File: config.mk
export PLATFORM = asap7
export DESIGN_NAME = imem_arbiter
export DESIGN_NICKNAME = d
export VERILOG_FILES = /design/src/rtl/imem_arbiter.sv
export SDC_FILE = /design/constraint.sdc
export NUM_CORES = 1
export LEC_CHECK = 0
export ABC_AREA = 1
export BUFFER_PORTS_ARGS = -buffer_cell BUFx3_ASAP7_75t_R
export CORE_ASPECT_RATIO = 0.8
export CORE_UTILIZATION = 38
export CORNER = BC
export CTS_CLUSTER_SIZE = 24
export DETAILED_ROUTE_END_ITERATION = 8
export HOLD_SLACK_MARGIN = 3.0
export PLACE_DENSITY = 0.9
export REMOVE_ABC_BUFFERS = 1
export SYNTH_ARGS = -nofsm -noshare
export SYNTH_HDL_FRONTEND = slang
export SYNTH_SLANG_ARGS = --single-unit
File: constraint.sdc
# times in ps, capacitances in fF
create_clock -name clk -period 190 [get_ports clk]
set_input_delay 9.5 -clock clk [delete_from_list [all_inputs] [get_ports clk]]
set_output_delay 9.5 -clock clk [all_outputs]
set_load 2 [all_outputs]
File: src/rtl/imem_arbiter.sv
// imem_arbiter: shares the single-ported instruction memory between CPU fetch
// (read-only) and the boot/debug loader (read/write). Byte addresses are
// translated to word indices and range-checked. Fetch has priority, and a
// starvation counter lets the loader through after STARVE lost conflicts.
// Optional feature macro: IMARB_WP_EN adds a write-protect input 'wp' that
// turns granted loader writes into error completions without touching memory.
module imem_arbiter #(
   parameter logic [31:0] BASE   = 32'h0000_3000,
   parameter int          DEPTH  = 4096,
   parameter int          AW     = 12,
   parameter int          STARVE = 4
) (
   input  logic          clk,
   input  logic          reset,
`ifdef IMARB_WP_EN
   input  logic          wp,
`endif
   input  logic          f_req,
   input  logic [31:0]   f_addr,
   output logic          f_gnt,
   output logic          f_rvalid,
   output logic [31:0]   f_rdata,
   output logic          f_err,
   input  logic          l_req,
   input  logic          l_we,
   input  logic [31:0]   l_addr,
   input  logic [31:0]   l_wdata,
   output logic          l_gnt,
   output logic          l_rvalid,
   output logic [31:0]   l_rdata,
   output logic          l_err,
   output logic          mem_en,
   output logic          mem_we,
   output logic [AW-1:0] mem_addr,
   output logic [31:0]   mem_wdata,
   input  logic [31:0]   mem_rdata
);

   // Who owns the response slot in the cycle after a grant.
   typedef enum logic [1:0] {
      OWN_NONE   = 2'd0,
      OWN_FETCH  = 2'd1,
      OWN_LOADER = 2'd2
   } owner_t;

   localparam logic [3:0]  STARVE_MAX = 4'(STARVE);
   localparam logic [31:0] DEPTH_W    = 32'(DEPTH);

   owner_t     owner, owner_nxt;
   logic       resp_we, resp_we_nxt;
   logic       resp_err, resp_err_nxt;
   logic [3:0] starve_cnt, starve_nxt;

   logic [31:0] f_off, l_off;
   logic        f_bad, l_bad;
   logic        f_win, l_win;
   logic        wr_block;

   // Byte offset from BASE and the bad-address decision for each requester.
   always_comb begin
      f_off = f_addr - BASE;
      l_off = l_addr - BASE;
      f_bad = (f_addr < BASE) || (f_addr[1:0] != 2'b00) || ((f_off >> 2) >= DEPTH_W);
      l_bad = (l_addr < BASE) || (l_addr[1:0] != 2'b00) || ((l_off >> 2) >= DEPTH_W);
   end

   // Arbitration: fetch wins conflicts unless the loader has been starved long enough.
   always_comb begin
      f_win = 1'b0;
      l_win = 1'b0;
      if (reset) begin
         l_win = l_req && (!f_req || (starve_cnt == STARVE_MAX));
         f_win = f_req && !l_win;
      end
   end

`ifdef IMARB_WP_EN
   assign wr_block = l_win && l_we && wp;
`else
   assign wr_block = 1'b0;
`endif

   // Grant-cycle memory strobe, next owner/flags, and starvation counter update.
   always_comb begin
      owner_nxt    = OWN_NONE;
      resp_we_nxt  = 1'b0;
      resp_err_nxt = 1'b0;
      starve_nxt   = starve_cnt;
      f_gnt        = f_win;
      l_gnt        = l_win;
      mem_en       = 1'b0;
      mem_we       = 1'b0;
      mem_addr     = '0;
      mem_wdata    = '0;
      if (f_win) begin
         owner_nxt    = OWN_FETCH;
         resp_err_nxt = f_bad;
         if (!f_bad) begin
            mem_en   = 1'b1;
            mem_addr = f_off[AW+1:2];
         end
      end else if (l_win) begin
         owner_nxt    = OWN_LOADER;
         resp_we_nxt  = l_we;
         resp_err_nxt = l_bad || wr_block;
         if (!l_bad && !wr_block) begin
            mem_en   = 1'b1;
            mem_we   = l_we;
            mem_addr = l_off[AW+1:2];
            if (l_we) begin
               mem_wdata = l_wdata;
            end
         end
      end
      if (l_win || !l_req) begin
         starve_nxt = 4'd0;
      end else if (f_win && (starve_cnt != STARVE_MAX)) begin
         starve_nxt = starve_cnt + 4'd1;
      end
   end

   // Response-owner register and starvation counter; reset drops any read in flight.
   always_ff @(posedge clk or negedge reset) begin
      if (!reset) begin
         owner      <= OWN_NONE;
         resp_we    <= 1'b0;
         resp_err   <= 1'b0;
         starve_cnt <= 4'd0;
      end else begin
         owner      <= owner_nxt;
         resp_we    <= resp_we_nxt;
         resp_err   <= resp_err_nxt;
         starve_cnt <= starve_nxt;
      end
   end

   // Response outputs: memory data only for good reads, zero for writes and errors.
   always_comb begin
      f_rvalid = (owner == OWN_FETCH);
      l_rvalid = (owner == OWN_LOADER);
      f_err    = f_rvalid && resp_err;
      l_err    = l_rvalid && resp_err;
      f_rdata  = (f_rvalid && !resp_err) ? mem_rdata : 32'd0;
      l_rdata  = (l_rvalid && !resp_we && !resp_err) ? mem_rdata : 32'd0;
   end

endmodule

Word-level counts from Yosys, hierarchy flattened
Index checks and enable logic that the tools add are counted.
- register bits: 8
- input port bits: 133
- output and inout bits: 116
- logic and storage cells: 64
- add/sub/neg operators: 3
- magnitude comparators: 4
- eq/ne operators: 4
- multiplexer cells: 27
- reductions and logical operators: 22
- operators with widths (kind ; number):
    32-bit 2-to-1 mux ; 6
    32-bit by 14-bit less-than comparator with 1-bit output (second input constant) ; 2
    32-bit by 14-bit subtractor with 32-bit output (second input constant) ; 2
    30-bit by 13-bit >= comparator with 1-bit output (second input constant) ; 2
    12-bit 2-to-1 mux ; 4
    1-bit 2-to-1 mux ; 13
    1-bit logical AND ; 8
    4-bit 2-to-1 mux ; 2
    1-bit logical OR ; 6
    2-bit nonzero test ; 3
    1-bit zero test ; 5
    4-bit by 1-bit adder with 4-bit output (second input constant) ; 1
    4-bit by 3-bit equality test with 1-bit output (second input constant) ; 1
    2-bit 2-to-1 mux ; 2
    4-bit by 3-bit inequality test with 1-bit output (second input constant) ; 1
    2-bit by 1-bit equality test with 1-bit output (second input constant) ; 1
    2-bit equality test (second input constant) ; 1

Logic depth before layout (Yosys ltp)
- word-level depth: 9
- gate-level depth with buffers: 10
- mapped depth without buffers: 9

Least setup slack after synthesis
No wires, ideal clock.
- path kind: reg2out
- start: register starve_cnt[2]
- end: output port mem_wdata[13]
- arrival time: 171.9 ps
- required time: 180.5 ps
- path slack: 8.6 ps
- stages on the path, launching flop included: 9
- buffers on the path: 2
- cell sequence: DFFASRHQNx1 -> INVx1 -> NAND2x1 -> OA21x2 -> NOR2x1 -> AND2x2 -> BUFx6f -> BUFx2 -> AND4x1
- cells in the longest elaborated chain, start to end: 7
- elaborated cells between the ends (all ways): 9
- those cells by class: eq/ne: 1; mux: 4; reduce/logical: 4
- RTL lines (item ; line ; RTL):
    start: declaration ; 52 ; logic [3:0] starve_cnt, starve_nxt;
    start signal: assignment ; 133 ; starve_cnt <= starve_nxt;
    4-bit by 3-bit equality test with 1-bit output * ; 72 ; l_win = l_req && (!f_req || (starve_cnt == STARVE_MAX));
    1-bit logical OR * ; 72 ;
    1-bit logical AND * ; 72 ;
    1-bit zero test ; 73 ; f_win = f_req && !l_win;
    1-bit logical AND ; 73 ;
    1-bit 2-to-1 mux ; 71 ; if (reset) begin
    32-bit 2-to-1 mux * ; 95 ; if (f_win) begin
    end: declaration ; 35 ; output logic [31:0] mem_wdata,
Every way passes the cells marked *; elsewhere a longest branch is shown, timed or not.

Final worst setup path
- start: register starve_cnt[2]
- end: output port mem_addr[7]
- cells in the longest elaborated chain, start to end: 7
- elaborated cells between the ends (all ways): 9
- those cells by class: eq/ne: 1; mux: 4; reduce/logical: 4
- RTL lines (item ; line ; RTL):
    4-bit by 3-bit equality test with 1-bit output * ; 72 ;
    1-bit logical OR * ; 72 ;
    1-bit logical AND * ; 72 ;
    1-bit zero test ; 73 ;
    1-bit logical AND ; 73 ;
    1-bit 2-to-1 mux ; 71 ;
    12-bit 2-to-1 mux * ; 95 ;
    end: declaration ; 34 ; output logic [AW-1:0] mem_addr,
Marks and branches as above.

==> impl_metrics.csv <==
group,metric,value,unit
critical_path,critPathLaunchType,"register",
cells_and_area,diodes,0,
synth,ys_types,28,
floorplanning,die_y,9.84,µm
critical_path,cp_slowest_cell,"DFFASRHQNx1",
timing,skew,1.20,ps
timing,whs,6.94,ps
synth,yosysWarnings,1,
place,dp_cells,578,
cells_and_area,finalNetCount,670,
routing,routed_wl,1.16,mm
synth,yosys.area.top_type,"AND3x1",
global_routing,grt_pass1_vias,3584,
routing,vias,3615,
place,dp_hpwl,994,µm
floorplanning,rows,28,
timing,period_needed,211,ps
floorplanning,core,73.5,µm²
global_routing,grt_max_degree,35,
power_and_ir_drop,clockPowerShare,11.4,%
critical_path,crit_chain,"INVx1, NAND2x1, OA21x2, NOR2x2, AND2x4, BUFx12f, NAND3x1, OAI21x1, BUFx3",
power_and_ir_drop,p_leak,40.0,nW
critical_path,crit_family,"simple AND/OR/NAND/NOR gates",
critical_path,end_kind,"output pin",
critical_path,critPathMaxStageDelay,39,ps
floorplanning,start_util,39.7,%
timing,rsz0062_at_grt,"true",
timing,worst_pin_slew,60.6,ps
routing,drc_errors,0,
synth,synth_top_area_share,12.9,%
timing,maxSlewHeadroom,81.0,%
synth,synth_area_leaders,"AND3x1, AND2x2, DFFASRHQNx1, AND4x1, NAND3x1",
floorplanning,num_io_pins,249,
power_and_ir_drop,internal_power,0.227,mW
floorplanning,die_width,11.8,µm
flow_run,cap_violations,0,
clock_network,clkSinkCount,8,
min_path,hp-class,"in2async",
global_routing,grt_util_all_layers,11.3,%
timing,period_share,111,%
critical_path,crit_buf_inv,3,
clock_network,clkSlewWorstSetupHoldPaths,11,ps
clock_network,cts.path.max_buffers,2,
power_and_ir_drop,power.total,0.372,mW
timing,max_freq,4.75,GHz
critical_path,worst-path-max-fanout,7,
cells_and_area,layout-drive-gt1-share,63.2,%
power_and_ir_drop,power_density,6900,nW/µm²
timing,slew_violations,0,
outcome,violations,"negative setup slack",
timing,finalHoldViolations,0,
synth,synth.avg_cell_area,0.105,µm²
global_routing,grt.overflow.total,0,
critical_path,crit_type,"reg2out",
place,gp_congestion,0.608,
synth,ys_seq_area_share,10.4,%
place,numPortBuffers,248,
global_routing,grt_pass1_wl,1.73,mm
cells_and_area,syn_to_final_growth,84.6,%
power_and_ir_drop,switching_share,39.0,%
synth,netlist_area,29.2,µm²
routing,drtIter0Drc,59,
cells_and_area,finalNonFillerCells,591,
critical_path,path_depth,9,
power_and_ir_drop,seq_power_share,16.8,%
clock_network,cts_inserted_buffers,3,
clock_network,clockRootBuffer,"BUFx2",
critical_path,required,181,ps
clock_network,cts_tree,"built",
clock_network,clk_latency,28,ps
critical_path,cp.arrival,201,ps
timing,timing.final.ws_setup,-20.7,ps
synth,netlist_instances,277,
outcome,run_status,"finished with violations",
routing,vias_per_cell,6.12,
routing,ant_nets,0,
floorplanning,die-area,116,µm²
routing,first_pass_iters,4,
timing,setup_viol,49,
power_and_ir_drop,power_switching,0.145,mW
clock_network,cts_max_level,1,
synth,ys_ff_latch,8,
critical_path,reg2regPathDepth,8,
power_and_ir_drop,p_comb_share,71.8,%
power_and_ir_drop,ir_drop,0.00200,V
routing,wire_per_inst,1.96,µm
-- cell type report --
cell class,count,area (µm²)
flip-flops and latches,8,3.03
fillers,369,19.6
clock buffers,3,0.219
well taps,56,1.63
tie cells,8,0.350
multi-input cells,211,22.6
repair buffers,270,24.4
inverters,35,1.55
-- cells in the final DEF (no fill, tap or decap), drive strengths merged --
cell type,netlist,final
BUF,23,273
AND3,43,43
AND2,38,38
INV,35,35
AND4,33,33
NOR2,24,24
NAND2,18,19
NAND3,16,16
OAI21,15,15
DFFASRHQN,8,8
TIEHI,1,8
AOI21,5,5
NOR3,4,4
XOR2,4,4
OA21,2,2
OR4,2,2
OR2,2,2
OR3,1,1
OAI22,1,1
XNOR2,1,1
AO21,1,1
-- what timing repair did --
item,in CTS,in global routing
pin swaps,2,0
setup buffers,4,2
cloned,1,1
hold buffers,2,0
resized for setup,15,6
endpoints found under the hold margin,8,0
setup endpoints to repair,78,112
-- state kept, by name, summed over array words and instances (netlist names) --
register    cells
starve_cnt      4
owner           2
resp_err        1
resp_we         1
-- synth_stat cells --
cell type,n
AND3x1,43
AND2x2,38
INVx1,34
AND4x1,29
NOR2x1,21
BUFx2,17
NAND3x1,16
OAI21x1,15
NAND2x1,14
DFFASRHQNx1,8
AOI21x1,5
BUFx12f,5
AND4x2,4
NAND2x2,4
NOR3x1,4
NOR2x2,3
XOR2x2,3
OA21x2,2
OR2x2,2
OR4x1,2
AO21x1,1
BUFx6f,1
INVx2,1
OAI22x1,1
OR3x1,1
TIEHIx1,1
XNOR2x2,1
XOR2x1,1
-- through the flow --
| stage | setup TNS [ps] | worst slack [ps] | instance area, µm² | util, % |
|---|---|---|---|---|
| finish | -801 | -20.7 | 53.9 | 73.3 |
| global route | -1124 | -26.7 | 53.9 | 73.3 |
| floorplan | -2904 | -54.4 | 26.8 | - |
| detailed placement | 0 | 6.30 | 51.5 | 70.1 |
| CTS | -672 | -16.8 | 53.5 | 72.8 |
| global placement | 0 | 8.01 | 51.5 | 70.1 |
-- worst min-delay path, stage by stage --
cell,delay [ps]
BUFx2,10
BUFx3,14
BUFx2,22
-- power groups by stage --
stage	combinational, mW	clock, mW	sequential, mW
finish	0.267	0.0422	0.0625
global route	0.276	0.0461	0.0631
CTS	0.264	0.0431	0.0627
detailed placement	0.253	0	0.0636
global placement	0.250	0	0.0632
floorplan	0.100	0	0.0693
-- metal layers --
metal	global-route usage [%]	vias up	wire length, µm
M5	4.43	0	66
M4	9.96	80	250
M7	0	-	0
M3	20.2	334	485
M1	-	1436	-
M2	21.6	1765	358
M6	0	0	0
-- final timing paths --
kind / startpoint / end / slack, ps
setup / recovery: starve_cnt[2] / mem_addr[7] / -21
hold reg to reg: starve_cnt[0] / starve_cnt[0] / 53
min in group clk: reset / resp_we / 10
hold / removal: reset / starve_cnt[1] / 7
setup reg to reg: starve_cnt[0] / starve_cnt[1] / -4
max in group asynchronous: reset / starve_cnt[3] / 169
-- kinds of logic after synthesis --
kind of cell              Yosys count  share of synthesized area (%)
xor gates and xnor gates            5                           2.80
buffers and inverters              58                           14.5
DFF                                 8                           10.4
other                               1                          0.150
and+or+nand+nor                   181                           62.6
AOI/OAI and AO/OA                  24                           9.50
(Power assumes the default switching activity.)
